### config.mk
export PLATFORM = ihp-sg13g2
export DESIGN_NAME = dm_access_arbiter_flat
export DESIGN_NICKNAME = d
export VERILOG_FILES = /design/src/rtl/dm_pkg.sv /design/src/rtl/dm_access_arbiter_if.sv /design/src/rtl/dm_lat_counter.sv /design/src/rtl/dm_access_arbiter.sv /design/src/flat_wrapper.sv
export SDC_FILE = /design/constraint.sdc
export NUM_CORES = 1
export LEC_CHECK = 0
export BUFFER_PORTS_ARGS = -buffer_cell sg13g2_buf_4
export CAP_MARGIN = 20
export CORE_AREA = 20 20 139 130
export CTS_CLUSTER_SIZE = 5
export DETAILED_ROUTE_END_ITERATION = 10
export DIE_AREA = 0 0 159 150
export PLACE_DENSITY_LB_ADDON = 0.2
export SYNTH_ARGS = -nofsm -noshare
export SYNTH_HDL_FRONTEND = slang
export SYNTH_SLANG_ARGS = --single-unit
export TNS_END_PERCENT = 1
### constraint.sdc
create_clock -name clk -period 2.2 [get_ports clk]
set_input_delay 0.11 -clock clk [delete_from_list [all_inputs] [get_ports clk]]
set_output_delay 0.11 -clock clk [all_outputs]
set_load 0.02 [all_outputs]
### src/rtl/dm_pkg.sv
// ---------------------------------------------------------------------------
// dm_pkg
// Shared definitions for the data-memory access arbiter slice: default
// memory geometry, the arbiter FSM state encoding and an address range
// helper used to flag pipeline addresses that do not fit the DM.
// Ports: none (package).
// ---------------------------------------------------------------------------
package dm_pkg;

  localparam int DM_ADDR_W = 7;
  localparam int DM_DATA_W = 32;

  typedef enum logic [1:0] {
    ST_IDLE      = 2'd0,
    ST_BUSY_PIPE = 2'd1,
    ST_BUSY_DMA  = 2'd2
  } dm_state_t;

  // True when any bit at or above position aw is set, i.e. the 32-bit
  // pipeline address does not fit in an aw-bit word address.
  function automatic logic addr_oob(input logic [31:0] addr, input int aw);
    logic r;
    r = 1'b0;
    for (int i = 0; i < 32; i++) begin
      if ((i >= aw) && addr[i]) begin
        r = 1'b1;
      end
    end
    return r;
  endfunction

endpackage

### src/rtl/dm_access_arbiter_if.sv
// ---------------------------------------------------------------------------
// dm_access_arbiter_if
// Bundles the three buses around the arbiter: the MEM-stage port (pipe_*),
// the DMA/loader port (dma_*), the data-memory port (mem_*) and the sticky
// out-of-range flag.
// Modports:
//   slave  - the arbiter: takes requests and memory read data, drives
//            completions, stall, memory commands and err_oob.
//   master - the surrounding system (pipeline, DMA engine, DM array).
// ---------------------------------------------------------------------------
interface dm_access_arbiter_if
  import dm_pkg::*;
#(
  parameter int ADDR_W = DM_ADDR_W,
  parameter int DATA_W = DM_DATA_W
);

  // MEM pipeline stage
  logic              pipe_req;
  logic              pipe_we;
  logic [31:0]       pipe_addr;
  logic [DATA_W-1:0] pipe_wdata;
  logic [DATA_W-1:0] pipe_rdata;
  logic              pipe_done;
  logic              pipe_stall;

  // DMA / loader
  logic              dma_req;
  logic              dma_we;
  logic [ADDR_W-1:0] dma_addr;
  logic [DATA_W-1:0] dma_wdata;
  logic [DATA_W-1:0] dma_rdata;
  logic              dma_done;

  // Data memory
  logic              mem_req;
  logic              mem_we;
  logic [ADDR_W-1:0] mem_addr;
  logic [DATA_W-1:0] mem_wdata;
  logic [DATA_W-1:0] mem_rdata;

  logic              err_oob;

  modport slave (
    input  pipe_req, pipe_we, pipe_addr, pipe_wdata,
    output pipe_rdata, pipe_done, pipe_stall,
    input  dma_req, dma_we, dma_addr, dma_wdata,
    output dma_rdata, dma_done,
    output mem_req, mem_we, mem_addr, mem_wdata,
    input  mem_rdata,
    output err_oob
  );

  modport master (
    output pipe_req, pipe_we, pipe_addr, pipe_wdata,
    input  pipe_rdata, pipe_done, pipe_stall,
    output dma_req, dma_we, dma_addr, dma_wdata,
    input  dma_rdata, dma_done,
    input  mem_req, mem_we, mem_addr, mem_wdata,
    output mem_rdata,
    input  err_oob
  );

endinterface

### src/rtl/dm_lat_counter.sv
// ---------------------------------------------------------------------------
// dm_lat_counter
// Access-latency counter. Clear has priority over enable; last flags the
// final cycle of an access (count == LAT-1).
// Ports:
//   clk  in  clock, rising edge
//   rst  in  asynchronous active-high reset (count -> 0)
//   clr  in  synchronous clear
//   en   in  increment enable
//   last out count has reached LAT-1
// ---------------------------------------------------------------------------
module dm_lat_counter #(
  parameter int LAT = 2
) (
  input  logic clk,
  input  logic rst,
  input  logic clr,
  input  logic en,
  output logic last
);

  // Keep at least one bit so LAT=1 still elaborates; the count then stays 0
  // and every busy cycle is the last one.
  localparam int CW = (LAT > 1) ? $clog2(LAT) : 1;
  localparam logic [CW-1:0] LAST_VAL = CW'(LAT - 1);

  logic [CW-1:0] cnt_reg;

  always_ff @(posedge clk or posedge rst) begin
    if (rst) begin
      cnt_reg <= '0;
    end else if (clr) begin
      cnt_reg <= '0;
    end else if (en) begin
      cnt_reg <= cnt_reg + CW'(1);
    end
  end

  assign last = (cnt_reg == LAST_VAL);

endmodule

### src/rtl/dm_access_arbiter.sv
// ---------------------------------------------------------------------------
// dm_access_arbiter
// Shares the single-port data memory between the MEM pipeline stage and a
// DMA/loader port. Each access holds the memory for LAT cycles; the
// requester sees done (and read data) in the last one. The pipeline has
// priority, but after STARVE_MAX consecutive pipeline grants with DMA
// waiting, the DMA port is forced through.
// Ports:
//   clk  in  clock, rising edge
//   rst  in  asynchronous active-high reset
//   bus  dm_access_arbiter_if.slave:
//          pipe_req/we/addr/wdata in, pipe_rdata/done/stall out
//          dma_req/we/addr/wdata  in, dma_rdata/done out
//          mem_req/we/addr/wdata  out, mem_rdata in
//          err_oob out (sticky pipeline address range error)
// ---------------------------------------------------------------------------
module dm_access_arbiter
  import dm_pkg::*;
#(
  parameter int ADDR_W     = DM_ADDR_W,
  parameter int DATA_W     = DM_DATA_W,
  parameter int LAT        = 2,
  parameter int STARVE_MAX = 4
) (
  input  logic                 clk,
  input  logic                 rst,
  dm_access_arbiter_if.slave   bus
);

  localparam int SW = (STARVE_MAX > 0) ? $clog2(STARVE_MAX + 1) : 1;
  localparam logic [SW-1:0] STARVE_LIM = SW'(STARVE_MAX);

  dm_state_t state_reg, state_next;

  logic              mem_req_reg;
  logic              mem_we_reg;
  logic [ADDR_W-1:0] mem_addr_reg;
  logic [DATA_W-1:0] mem_wdata_reg;
  logic [SW-1:0]     starve_cnt;
  logic              err_oob_reg;

  logic lat_clr, lat_en, lat_last;
  logic grant_pipe, grant_dma, forced;
  logic pipe_done, dma_done;

  dm_lat_counter #(.LAT(LAT)) u_lat (
    .clk  (clk),
    .rst  (rst),
    .clr  (lat_clr),
    .en   (lat_en),
    .last (lat_last)
  );

  // Next-state, grant and completion decode.
  always_comb begin
    state_next = state_reg;
    grant_pipe = 1'b0;
    grant_dma  = 1'b0;
    lat_clr    = 1'b1;
    lat_en     = 1'b0;
    pipe_done  = 1'b0;
    dma_done   = 1'b0;
    forced     = bus.dma_req && (starve_cnt == STARVE_LIM);

    case (state_reg)
      ST_IDLE: begin
        if (bus.pipe_req && !forced) begin
          grant_pipe = 1'b1;
          state_next = ST_BUSY_PIPE;
        end else if (bus.dma_req) begin
          grant_dma  = 1'b1;
          state_next = ST_BUSY_DMA;
        end
      end
      ST_BUSY_PIPE: begin
        lat_clr   = lat_last;
        lat_en    = !lat_last;
        pipe_done = lat_last;
        if (lat_last) begin
          state_next = ST_IDLE;
        end
      end
      ST_BUSY_DMA: begin
        lat_clr  = lat_last;
        lat_en   = !lat_last;
        dma_done = lat_last;
        if (lat_last) begin
          state_next = ST_IDLE;
        end
      end
      default: begin
        state_next = ST_IDLE;
      end
    endcase
  end

  always_ff @(posedge clk or posedge rst) begin
    if (rst) begin
      state_reg <= ST_IDLE;
    end else begin
      state_reg <= state_next;
    end
  end

  // Memory command registers: loaded from the winner on grant, held for the
  // whole access (late changes on the requester side are ignored), cleared
  // as the access ends so the IDLE cycle drives an inactive bus.
  always_ff @(posedge clk or posedge rst) begin
    if (rst) begin
      mem_req_reg   <= 1'b0;
      mem_we_reg    <= 1'b0;
      mem_addr_reg  <= '0;
      mem_wdata_reg <= '0;
    end else if (grant_pipe) begin
      mem_req_reg   <= 1'b1;
      mem_we_reg    <= bus.pipe_we;
      mem_addr_reg  <= bus.pipe_addr[ADDR_W-1:0];
      mem_wdata_reg <= bus.pipe_wdata;
    end else if (grant_dma) begin
      mem_req_reg   <= 1'b1;
      mem_we_reg    <= bus.dma_we;
      mem_addr_reg  <= bus.dma_addr;
      mem_wdata_reg <= bus.dma_wdata;
    end else if ((state_reg != ST_IDLE) && lat_last) begin
      mem_req_reg   <= 1'b0;
      mem_we_reg    <= 1'b0;
      mem_addr_reg  <= '0;
      mem_wdata_reg <= '0;
    end
  end

  // Starvation counter: counts pipeline grants that overtook a waiting DMA
  // request; any cycle without a DMA request resets the streak.
  always_ff @(posedge clk or posedge rst) begin
    if (rst) begin
      starve_cnt <= '0;
    end else if (!bus.dma_req || grant_dma) begin
      starve_cnt <= '0;
    end else if (grant_pipe && (starve_cnt != STARVE_LIM)) begin
      starve_cnt <= starve_cnt + SW'(1);
    end
  end

  // Out-of-range pipeline address: the access still goes ahead on the
  // truncated address; the flag only records that it happened.
  always_ff @(posedge clk or posedge rst) begin
    if (rst) begin
      err_oob_reg <= 1'b0;
    end else if (grant_pipe && addr_oob(bus.pipe_addr, ADDR_W)) begin
      err_oob_reg <= 1'b1;
    end
  end

  assign bus.pipe_done  = pipe_done;
  assign bus.pipe_rdata = pipe_done ? bus.mem_rdata : '0;
  assign bus.pipe_stall = bus.pipe_req && !pipe_done;
  assign bus.dma_done   = dma_done;
  assign bus.dma_rdata  = dma_done ? bus.mem_rdata : '0;
  assign bus.mem_req    = mem_req_reg;
  assign bus.mem_we     = mem_we_reg;
  assign bus.mem_addr   = mem_addr_reg;
  assign bus.mem_wdata  = mem_wdata_reg;
  assign bus.err_oob    = err_oob_reg;

endmodule

### src/flat_wrapper.sv
// flat-port wrapper written by rule: the top's interface ports become plain ports
module dm_access_arbiter_flat import dm_pkg::*;
#(
  parameter int ADDR_W     = DM_ADDR_W,
  parameter int DATA_W     = DM_DATA_W,
  parameter int LAT        = 2,
  parameter int STARVE_MAX = 4
)
  (clk, rst, bus_pipe_req, bus_pipe_we, bus_pipe_addr, bus_pipe_wdata, bus_pipe_rdata, bus_pipe_done, bus_pipe_stall, bus_dma_req, bus_dma_we, bus_dma_addr, bus_dma_wdata, bus_dma_rdata, bus_dma_done, bus_mem_req, bus_mem_we, bus_mem_addr, bus_mem_wdata, bus_mem_rdata, bus_err_oob);
  dm_access_arbiter_if #(.ADDR_W(ADDR_W), .DATA_W(DATA_W)) bus_i ();
  input  logic clk;
  input  logic rst;
  input wire logic [$bits(bus_i.pipe_req)-1:0] bus_pipe_req;
  input wire logic [$bits(bus_i.pipe_we)-1:0] bus_pipe_we;
  input wire logic [$bits(bus_i.pipe_addr)-1:0] bus_pipe_addr;
  input wire logic [$bits(bus_i.pipe_wdata)-1:0] bus_pipe_wdata;
  output wire logic [$bits(bus_i.pipe_rdata)-1:0] bus_pipe_rdata;
  output wire logic [$bits(bus_i.pipe_done)-1:0] bus_pipe_done;
  output wire logic [$bits(bus_i.pipe_stall)-1:0] bus_pipe_stall;
  input wire logic [$bits(bus_i.dma_req)-1:0] bus_dma_req;
  input wire logic [$bits(bus_i.dma_we)-1:0] bus_dma_we;
  input wire logic [$bits(bus_i.dma_addr)-1:0] bus_dma_addr;
  input wire logic [$bits(bus_i.dma_wdata)-1:0] bus_dma_wdata;
  output wire logic [$bits(bus_i.dma_rdata)-1:0] bus_dma_rdata;
  output wire logic [$bits(bus_i.dma_done)-1:0] bus_dma_done;
  output wire logic [$bits(bus_i.mem_req)-1:0] bus_mem_req;
  output wire logic [$bits(bus_i.mem_we)-1:0] bus_mem_we;
  output wire logic [$bits(bus_i.mem_addr)-1:0] bus_mem_addr;
  output wire logic [$bits(bus_i.mem_wdata)-1:0] bus_mem_wdata;
  input wire logic [$bits(bus_i.mem_rdata)-1:0] bus_mem_rdata;
  output wire logic [$bits(bus_i.err_oob)-1:0] bus_err_oob;
  assign bus_i.pipe_req = bus_pipe_req;
  assign bus_i.pipe_we = bus_pipe_we;
  assign bus_i.pipe_addr = bus_pipe_addr;
  assign bus_i.pipe_wdata = bus_pipe_wdata;
  assign bus_pipe_rdata = bus_i.pipe_rdata;
  assign bus_pipe_done = bus_i.pipe_done;
  assign bus_pipe_stall = bus_i.pipe_stall;
  assign bus_i.dma_req = bus_dma_req;
  assign bus_i.dma_we = bus_dma_we;
  assign bus_i.dma_addr = bus_dma_addr;
  assign bus_i.dma_wdata = bus_dma_wdata;
  assign bus_dma_rdata = bus_i.dma_rdata;
  assign bus_dma_done = bus_i.dma_done;
  assign bus_mem_req = bus_i.mem_req;
  assign bus_mem_we = bus_i.mem_we;
  assign bus_mem_addr = bus_i.mem_addr;
  assign bus_mem_wdata = bus_i.mem_wdata;
  assign bus_i.mem_rdata = bus_mem_rdata;
  assign bus_err_oob = bus_i.err_oob;
  dm_access_arbiter #(.ADDR_W(ADDR_W), .DATA_W(DATA_W), .LAT(LAT), .STARVE_MAX(STARVE_MAX)) u_core (.clk(clk), .rst(rst), .bus(bus_i));
endmodule
# After elaboration in Yosys (flattened, before gate mapping)
# Cells that the tools add are included.
# W data, S select, Z words.
op_classes:
  reduce_logical: 18
  n_addsub: 2
  n_eq_ne: 6
  mux: 55
ops:
  columns: ["operator", "n"]
  rows:
  - ["$mux W32", 5]
  - ["$mux W1", 41]
  - ["$mux W7", 3]
  - ["$logic_and A1 B1 Y1", 6]
  - ["$mux W2", 3]
  - ["$mux W3", 2]
  - ["$reduce_bool A2 Y1", 3]
  - ["$logic_not A1 Y1", 4]
  - ["$pmux W2 S2", 1]
  - ["$add A3 B1 Y3 const B", 1]
  - ["$eq A3 B3 Y1 const B", 1]
  - ["$ne A3 B2 Y1 const B", 1]
  - ["$ne A3 B3 Y1 const B", 1]
  - ["$reduce_bool A3 Y1", 1]
  - ["$eq A2 B1 Y1 const B", 1]
  - ["$eq A2 B2 Y1 const B", 1]
  - ["$logic_not A2 Y1", 1]
  - ["$ne A2 B1 Y1 const B", 1]
  - ["$reduce_and A2 Y1", 1]
  - ["$reduce_or A2 Y1", 1]
  - ["$add A1 B1 Y1 const B", 1]
  - ["$logic_or A1 B1 Y1", 1]
word_totals:
  in_bits: 141
  word_cells: 89
  output_inout_bits: 109
  ff_bits: 48

# Longest topological paths before layout
# Gate-level depths: netlist (run 1).
logic_depth:
  depth_word: 26
  mapped_depth: 8
  ltp_nobuf: 4

# By module
# A second synthesis (run 1) with hierarchy kept.
unflattened:
  cells_unflattened: 411
  hier_area_um2: 6120.2
modules_own_cells:
  columns: ["mod", "seq_area_each_um2", "cells_per_inst", "instances", "area_each_um2"]
  rows:
  - ["dm_access_arbiter", 2302.5, 407, 1, 6044.0]
  - ["dm_lat_counter", 49.0, 4, 1, 76.2]

# Worst setup path before layout (run 1)
# No wires, ideal clock.
synth_path:
  path_kind: "register to register"
  startpoint: "register u_core.state_reg[1]"
  endpoint: "register u_core.mem_wdata_reg[10] (netlist: u_core.bus.mem_wdata[10])"
  path_stages_with_launch: 9
  arrival_time_ps: 868
  setup_slack_ps: 1211
  synth_period_minus_slack_ps: 989
  setup_time_ps: 121
  n_path_buf: 5
  cell_sequence: "dfrbpq_1 -> buf_8 -> nor2_2 -> buf_8 -> mux2_1 -> buf_8 -> buf_8 -> buf_8 -> a21oi_2"
synth_via:
  elab_chain_cells: 4
  word_cells_on_any_way: 8
  cone_classes: "mux (4); reduce/logical (4)"
synth_rtl:
  columns: ["item", "line", "source"]
  rows:
  - ["start, declared", "dm_access_arbiter.sv:33", "dm_state_t state_reg, state_next;"]
  - ["start signal, assigned", "dm_access_arbiter.sv:101", "state_reg <= state_next;"]
  - ["$logic_not A2 Y1", "dm_access_arbiter.sv:65", "case (state_reg)"]
  - ["$mux W1", "dm_access_arbiter.sv:65", null]
  - ["$mux W32", "dm_access_arbiter.sv:119", "end else if (grant_dma) begin"]
  - ["$mux W32", "dm_access_arbiter.sv:114", "end else if (grant_pipe) begin"]
  - ["end signal, assigned", "dm_access_arbiter.sv:118", "mem_wdata_reg <= bus.pipe_wdata;"]
  - ["end signal, assigned", "dm_access_arbiter.sv:123", "mem_wdata_reg <= bus.dma_wdata;"]
  - ["end, declared", "dm_access_arbiter.sv:38", "logic [DATA_W-1:0] mem_wdata_reg;"]
# Several ways; a longest one is shown, not always the timed one.
# A chain may end at the register's enable or synchronous reset.

# Final worst setup path (run 1)
layout_path:
  startpoint: "register u_core.state_reg[0]"
  endpoint: "output port bus_pipe_rdata[9]"
layout_via:
  elab_chain_cells: 3
layout_rtl:
  columns: ["item", "line", "source"]
  rows:
  - ["$eq A2 B1 Y1", "dm_access_arbiter.sv:65", null]
  - ["$mux W1", "dm_access_arbiter.sv:65", null]
  - ["$mux W32", "dm_access_arbiter.sv:155", "assign bus.pipe_rdata = pipe_done ? bus.mem_rdata : '0;"]
  - ["end, declared", "flat_wrapper.sv:17", "output wire logic [$bits(bus_i.pipe_rdata)-1:0] bus_pipe_rdata;"]
# Every way passes these cells.

==> run summary, run 1 <==
status -> finished clean
Least-Margin Pin Slew -> 372 ps
complex-gate fraction of the synthesized area -> 16.8%
Synth area leader -> dfrbpq_1
RSZ-0062 raised after global routing -> false
gr usage total -> 11.1%
crit path capture -> bus_pipe_rdata[9]
routed wire length -> 19.7 mm
Crit Path Max Fanout -> 8
crit start category -> flip-flop
Critical Path AT -> 1470 ps
Antenna Nets Post-Route -> 0
top post-synthesis cells by count -> and2_1, nor2_1, dfrbpq_1, a22oi_1, and3_1
Boundary Pins -> 250
Std-Cell Rows -> 28
share of total power in the clock network -> 7.1%
switching share of power -> 34.5%
largest net degree at the start of global routing -> 9
Avg WL per Cell -> 28.7 um
Main synth FF type -> dfrbpq_1
starting density of the core -> 47.2%
Area Overhead vs Synth -> 63.3%
initial antenna violation count -> 0
clock skew after layout -> 4.73 ps
tap cells -> 0
clock insertion delay at the later pin of the skew report -> 230 ps
number of flip-flops in the largest register -> 32
multi-input logic area -> 3110 um2
Final Wtd Congestion -> 0.645
vias in the first global route -> 4019
f_max -> 633 MHz
# DRC -> 0
# hold bufs at CTS -> 0
Final period util -> 71.8%
Cell Int Power -> 0.00305 W
Via density -> 5.58
syn_nets -> 549
Metal4 WL -> 447 um
count of different cell masters after synthesis -> 26
final setup TNS -> 0 ps
P_leak -> 274 nW
CTS Buf Count -> 9
CTS tree -> done
peak supply drop -> 7350 uV
Setup crit end kind -> primary output
CP startpoint -> u_core.state_reg[0]
share of the synthesized area in the top cell type -> 39.7%
path depth of the worst reg2reg path -> 8
post-cts resize count -> 0
internal reg-to-reg setup slack -> 710 ps
setup violators final -> 0
Hold Crit Start -> bus_dma_req
synthesized cell area -> 5930 um2
FF+latch area -> 2350 um2
main combinational cell family by area after synthesis -> simple AND/OR/NAND/NOR gates
Syn Area/Cell -> 14.5 um2
H-tree depth -> 3
drt first pass iters -> 4
die area -> 23900 um2
hpwl dp -> 17.2 mm
total of max-cap violations -> 0
Reg-to-Reg Start -> u_core.state_reg[1]
First DRT Iteration DRCs -> 200
Relative slew margins -> 85.2%
dominant cells by area after synthesis -> dfrbpq_1, and2_1, and3_1, a22oi_1, nor2_1
Vias -> 3825
clock buffer depth -> 2
nets -> 829
simple-gate portion of the synthesized area -> 35.1%
share of layout cells above drive strength 1 -> 40.7%
most common cell in the netlist -> and2_1
PortBufs -> 249
grt total ovfl -> 0
worst endpoint required time -> 2090 ps
Yosys reg bits -> 48
Hold WC Path Type -> in -> reg
global-route wire length before repair -> 29.5 mm
power per cell area -> 480 nW/um2
core area -> 12500 um2
Die Span Y -> 150 um
Reg clk slew, reported paths -> 50 ps
top sig layer -> Metal4
CTS sink count -> 48
antenna diode count -> 0
worst reg2reg endpoint -> u_core.bus.mem_wdata[24]
max-fanout violation count -> 0
sequential power share -> 41.8%
endpoints failing hold -> 0
post-CTS setup buffers -> 0
Comb pwr share -> 51.1%
fin util -> 77.1%
Metal3 routed WL -> 9.37 mm
Synth Instances -> 408
Routed Metal2 length -> 9.86 mm
register area share after synthesis -> 39.7%
NetSw -> 0.00160 W
die width -> 159 um
XOR/XNOR Fraction of Synth Area -> 0.245%
fin crit period -> 1580 ps
fill count -> 555
mux cell area share after synthesis -> 0.306%
CTS Root Cell -> buf_4
classification of the worst setup path -> reg -> out
fin. max-slew vios -> 0
yosys warns -> 1
-- per-stage QoR --
| stage | worst slack, ps | cells | cell area, um2 | power [W] | hold slack [ps] |
|---|---|---|---|---|---|
| 6_report | 620 | 686 | 9680 | 0.00465 | 61.1 |
| 5_1_grt | 445 | 686 | 9680 | 0.00491 | 58.1 |
| 4_1_cts | 600 | 686 | 9680 | 0.00467 | 57.8 |
| 3_5_place_dp | 756 | 677 | 9550 | 0.00434 | 297 |
| 3_3_place_gp | 824 | 677 | 9550 | 0.00425 | 296 |
| 2_1_floorplan | 1040 | 408 | 5930 | 0.00338 | 213 |
-- power by group through the flow --
stage / logic [W] / registers [W] / clock network [W]
6_report: 0.00238 / 0.00194 / 0.000331
5_1_grt: 0.00257 / 0.00197 / 0.000362
4_1_cts: 0.00239 / 0.00194 / 0.000338
3_5_place_dp: 0.00238 / 0.00196 / 0
3_3_place_gp: 0.00230 / 0.00194 / 0
2_1_floorplan: 0.00127 / 0.00210 / 0
-- cell families (layout without fill, tap and decap cells) --
| family | count (synthesis) | in the layout |
|---|---|---|
| AND/OR/NAND/NOR | 222 | 222 |
| AO/OA/AOI/OAI | 89 | 89 |
| flip-flops | 48 | 48 |
| multiplexers | 1 | 1 |
| buffers and inverters | 47 | 325 |
| XOR/XNOR | 1 | 1 |
-- how the worst min path moves through the flow --
stage | end | slack [ps] | depth (start not counted)
after detailed placement | u_core.bus.mem_wdata[27] | 300 | 2
after floorplan | u_core.starve_cnt[0] | 210 | 2
after CTS | u_core.starve_cnt[0] | 60 | 3
after global placement | u_core.bus.mem_addr[2] | 300 | 2
after global routing | u_core.starve_cnt[2] | 60 | 3
final | u_core.starve_cnt[0] | 60 | 3
-- worst max-delay path, cell delays in order, from the launching register on --
cell and delay (ps):
dfrbpq_1 260, nand2_1 80, nor2_1 150, buf_1 180, buf_1 170, buf_1 180
and2_1 120, buf_4 100
-- area by class of cell --
class / instances / area share (%)
Clock buffer: 9 / 1.35
Inverter: 6 / 0.337
Multi-Input combinational cell: 313 / 32.1
Sequential cell: 48 / 24.3
Timing Repair Buffer: 310 / 41.9
-- placed cells by master, fill, tap and decap left out --
cell type / count
nand4_1: 1
nor2b_1: 1
nand2_1: 5
and2_1: 105
dfrbpq_1: 48
nor4_1: 7
nand2b_1: 2
a221oi_1: 1
mux2_1: 1
o21ai_1: 4
nand3_1: 6
a21oi_1: 23
nor2_2: 1
xnor2_1: 1
nand3b_1: 1
buf_4: 258
inv_1: 6
a21o_1: 1
nor2_1: 49
and3_1: 39
a21oi_2: 20
or2_1: 5
a22oi_1: 40
buf_1: 61
-- metal layers --
| layer | up-vias | global-route usage (%) |
|---|---|---|
| Metal2 | 1740 | 27.1 |
| Metal3 | 98 | 18.3 |
| Metal5 | - | 0 |
| Metal4 | 0 | 0 |
| Metal1 | 1987 | - |
Power figures use the tool's default switching activity.
==> run 2, diff against run 1 <==
--- a/config.mk
+++ b/config.mk
@@ -7,10 +7,10 @@
 export LEC_CHECK = 0
 export BUFFER_PORTS_ARGS = -buffer_cell sg13g2_buf_4
 export CAP_MARGIN = 20
-export CORE_AREA = 20 20 139 130
+export CORE_AREA = 20 20 150 140
 export CTS_CLUSTER_SIZE = 5
 export DETAILED_ROUTE_END_ITERATION = 10
-export DIE_AREA = 0 0 159 150
+export DIE_AREA = 0 0 170 160
 export PLACE_DENSITY_LB_ADDON = 0.2
 export SYNTH_ARGS = -nofsm -noshare
 export SYNTH_HDL_FRONTEND = slang
==> constraint.sdc (replaced) <==
create_clock -name clk -period 1.3 [get_ports clk]
set_input_delay 0.065 -clock clk [delete_from_list [all_inputs] [get_ports clk]]
set_output_delay 0.065 -clock clk [all_outputs]
set_load 0.02 [all_outputs]
==> run 2 against run 1 <==
Worst hold slack lost 43 ps. Final cell count is 1.6% higher. Register-to-register slack lost 580 ps. Wire length is essentially flat. Non-clock buffer count increased by 11. First-iteration DRC count fell by 41%. Flip-flop and latch count unchanged. Global-route usage shrank 1.3 points. Utilization down 12 points. Critical endpoint is now bus_dma_rdata[3].
==> run summary, run 2 (synthesis results as in run 1) <==
starting density of the core -> 39.0% (-8.2 points)
most frequent cells in the layout -> buf_4, and2_1, buf_1
FF+latch area -> 2360 um2 (+0.15%)
setup violators final -> 0 (unchanged)
Boundary Pins -> 250 (unchanged)
Vias -> 3715 (-2.9%)
fill count -> 784 (+41%)
vias in the first global route -> 4046 (+0.67%)
Final period util -> 93.9%
max-fanout violation count -> 0 (unchanged)
Critical Path AT -> 1160 ps (-310 ps)
RSZ-0062 raised after global routing -> false
clock skew after layout -> 5.74 ps (+1.01 ps)
Min-Delay Path Depth -> 3 (unchanged)
Reg-to-Reg Start -> u_core.starve_cnt[1]
global-route wire length before repair -> 29.6 mm (+0.59%)
status -> finished clean
fin util -> 64.8% (-12 points)
Std-Cell Rows -> 31 (+11%)
internal reg-to-reg setup slack -> 130 ps (-580 ps)
crit start category -> flip-flop
drt first pass iters -> 4 (unchanged)
clock buffer depth -> 2 (unchanged)
CTS tree -> done
Crit Path Max Fanout -> 8 (unchanged)
antenna diode count -> 0 (unchanged)
Tot Pwr -> 0.00798 W (+72%)
largest net degree at the start of global routing -> 9 (unchanged)
nets -> 840 (+1.3%)
hpwl dp -> 17.4 mm (+1.4%)
Area Overhead vs Synth -> 66.0%
endpoints failing hold -> 0 (unchanged)
Setup crit end kind -> primary output
CTS sink count -> 48 (unchanged)
Least-Margin Pin Slew -> 247 ps (-125 ps)
initial antenna violation count -> 0 (unchanged)
clock insertion delay at the later pin of the skew report -> 230 ps (about the same)
share of layout cells above drive strength 1 -> 43.0% (+2.4 points)
Final Wtd Congestion -> 0.658 (+2.1%)
core area -> 15200 um2 (+21%)
total of max-cap violations -> 0 (unchanged)
Relative slew margins -> 90.1% (+5.0 points)
worst endpoint required time -> 1240 ps (-850 ps)
routed wire length -> 19.7 mm (about the same)
tap cells -> 0 (unchanged)
Antenna Nets Post-Route -> 0 (unchanged)
multi-input logic area -> 3110 um2 (about the same)
path depth of the worst reg2reg path -> 6 (-2)
Reg clk slew, reported paths -> 50 ps (about the same)
final setup TNS -> 0 ps (unchanged)
die area -> 27200 um2 (+14%)
# DRC -> 0 (unchanged)
classification of the worst setup path -> reg -> out
Hold WC Path Type -> in -> reg
PortBufs -> 249 (unchanged)
WHS Endpoint -> u_core.starve_cnt[0]
post-CTS setup buffers -> 0 (unchanged)
grt total ovfl -> 0 (unchanged)
CTS Root Cell -> buf_4
most common cell after layout, fill and taps aside -> buf_4
fin crit period -> 1220 ps
power per cell area -> 812 nW/um2 (+69%)
number of flip-flops in the largest register -> 32 (unchanged)
fin. max-slew vios -> 0 (unchanged)
gr usage total -> 9.79% (-1.3 points)
CTS Buf Count -> 9 (unchanged)
First DRT Iteration DRCs -> 119 (-41%)
f_max -> 820 MHz
Die Span Y -> 160 um (+6.7%)
# hold bufs at CTS -> 0 (unchanged)
worst reg2reg endpoint -> u_core.bus.mem_wdata[28]
Avg WL per Cell -> 28.2 um (-1.6%)
P_leak -> 428 nW (+56%)
die width -> 170 um (+6.9%)
peak supply drop -> 12600 uV (+71%)
Hold Crit Start -> bus_dma_req
H-tree depth -> 3 (unchanged)
Via density -> 5.33 (-4.4%)
[run 2: how the worst max path moves through the flow]
stage | startpoint | end | slack (ps)
CTS | u_core.state_reg[1] | bus_dma_rdata[3] | 0.1
finish | u_core.state_reg[1] | bus_dma_rdata[3] | 80
global placement | u_core.starve_cnt[1] | u_core.bus.mem_addr[0] | 210
floorplan | rst | u_core.bus.err_oob | 190
detailed placement | u_core.state_reg[1] | u_core.bus.mem_wdata[5] | 120
global route | u_core.u_lat.last | bus_pipe_rdata[4] | 2
[run 2: critical path, stage by stage (launching register included)]
cell,delay [ps]
dfrbpq_2,240
nor2b_1,110
and2_2,150
buf_1,100
buf_4,110
and2_1,100
buf_4,100
[run 2: final cells by class]
class / instances / area share (%)
clock buffers: 9 / 1.33
multi-input cells: 313 / 31.6
flip-flops and latches: 48 / 23.9
inverters: 6 / 0.332
repair buffers: 321 / 42.8
[run 2: timing repair]
action	CTS	global route
endpoints found under the setup margin	23	33
resized for setup	2	8
pin swaps	0	0
[run 2: power breakdown]
part / total (W) / switching, W / internal, W
clock: 0.000570 / 0.000315 / 0.000255
sequential: 0.00328 / 0.000289 / 0.00299
combinational: 0.00413 / 0.00212 / 0.00201
total: 0.00798 / 0.00272 / 0.00526
[run 2: layer usage]
layer	global-route usage, %	routed length (um)	share of wire [%]	vias to the layer above
Metal1	-	-	-	2010
Metal2	24.0	10200	52	1660
Metal3	16.0	9330	47	45
Metal4	0	147	0.75	0
Metal5	0	0	0	-
[run 2: metrics by stage]
stage                     hold slack [ps]  worst slack, ps  cell area, um2  instances
final                                18.0             79.8            9830        697
after global routing                 7.62             1.66            9830        697
after CTS                            12.4            0.126            9820        697
after detailed placement              258              119            9680        688
after global placement                252              205            9680        688
after floorplan                       168              188            5930        408
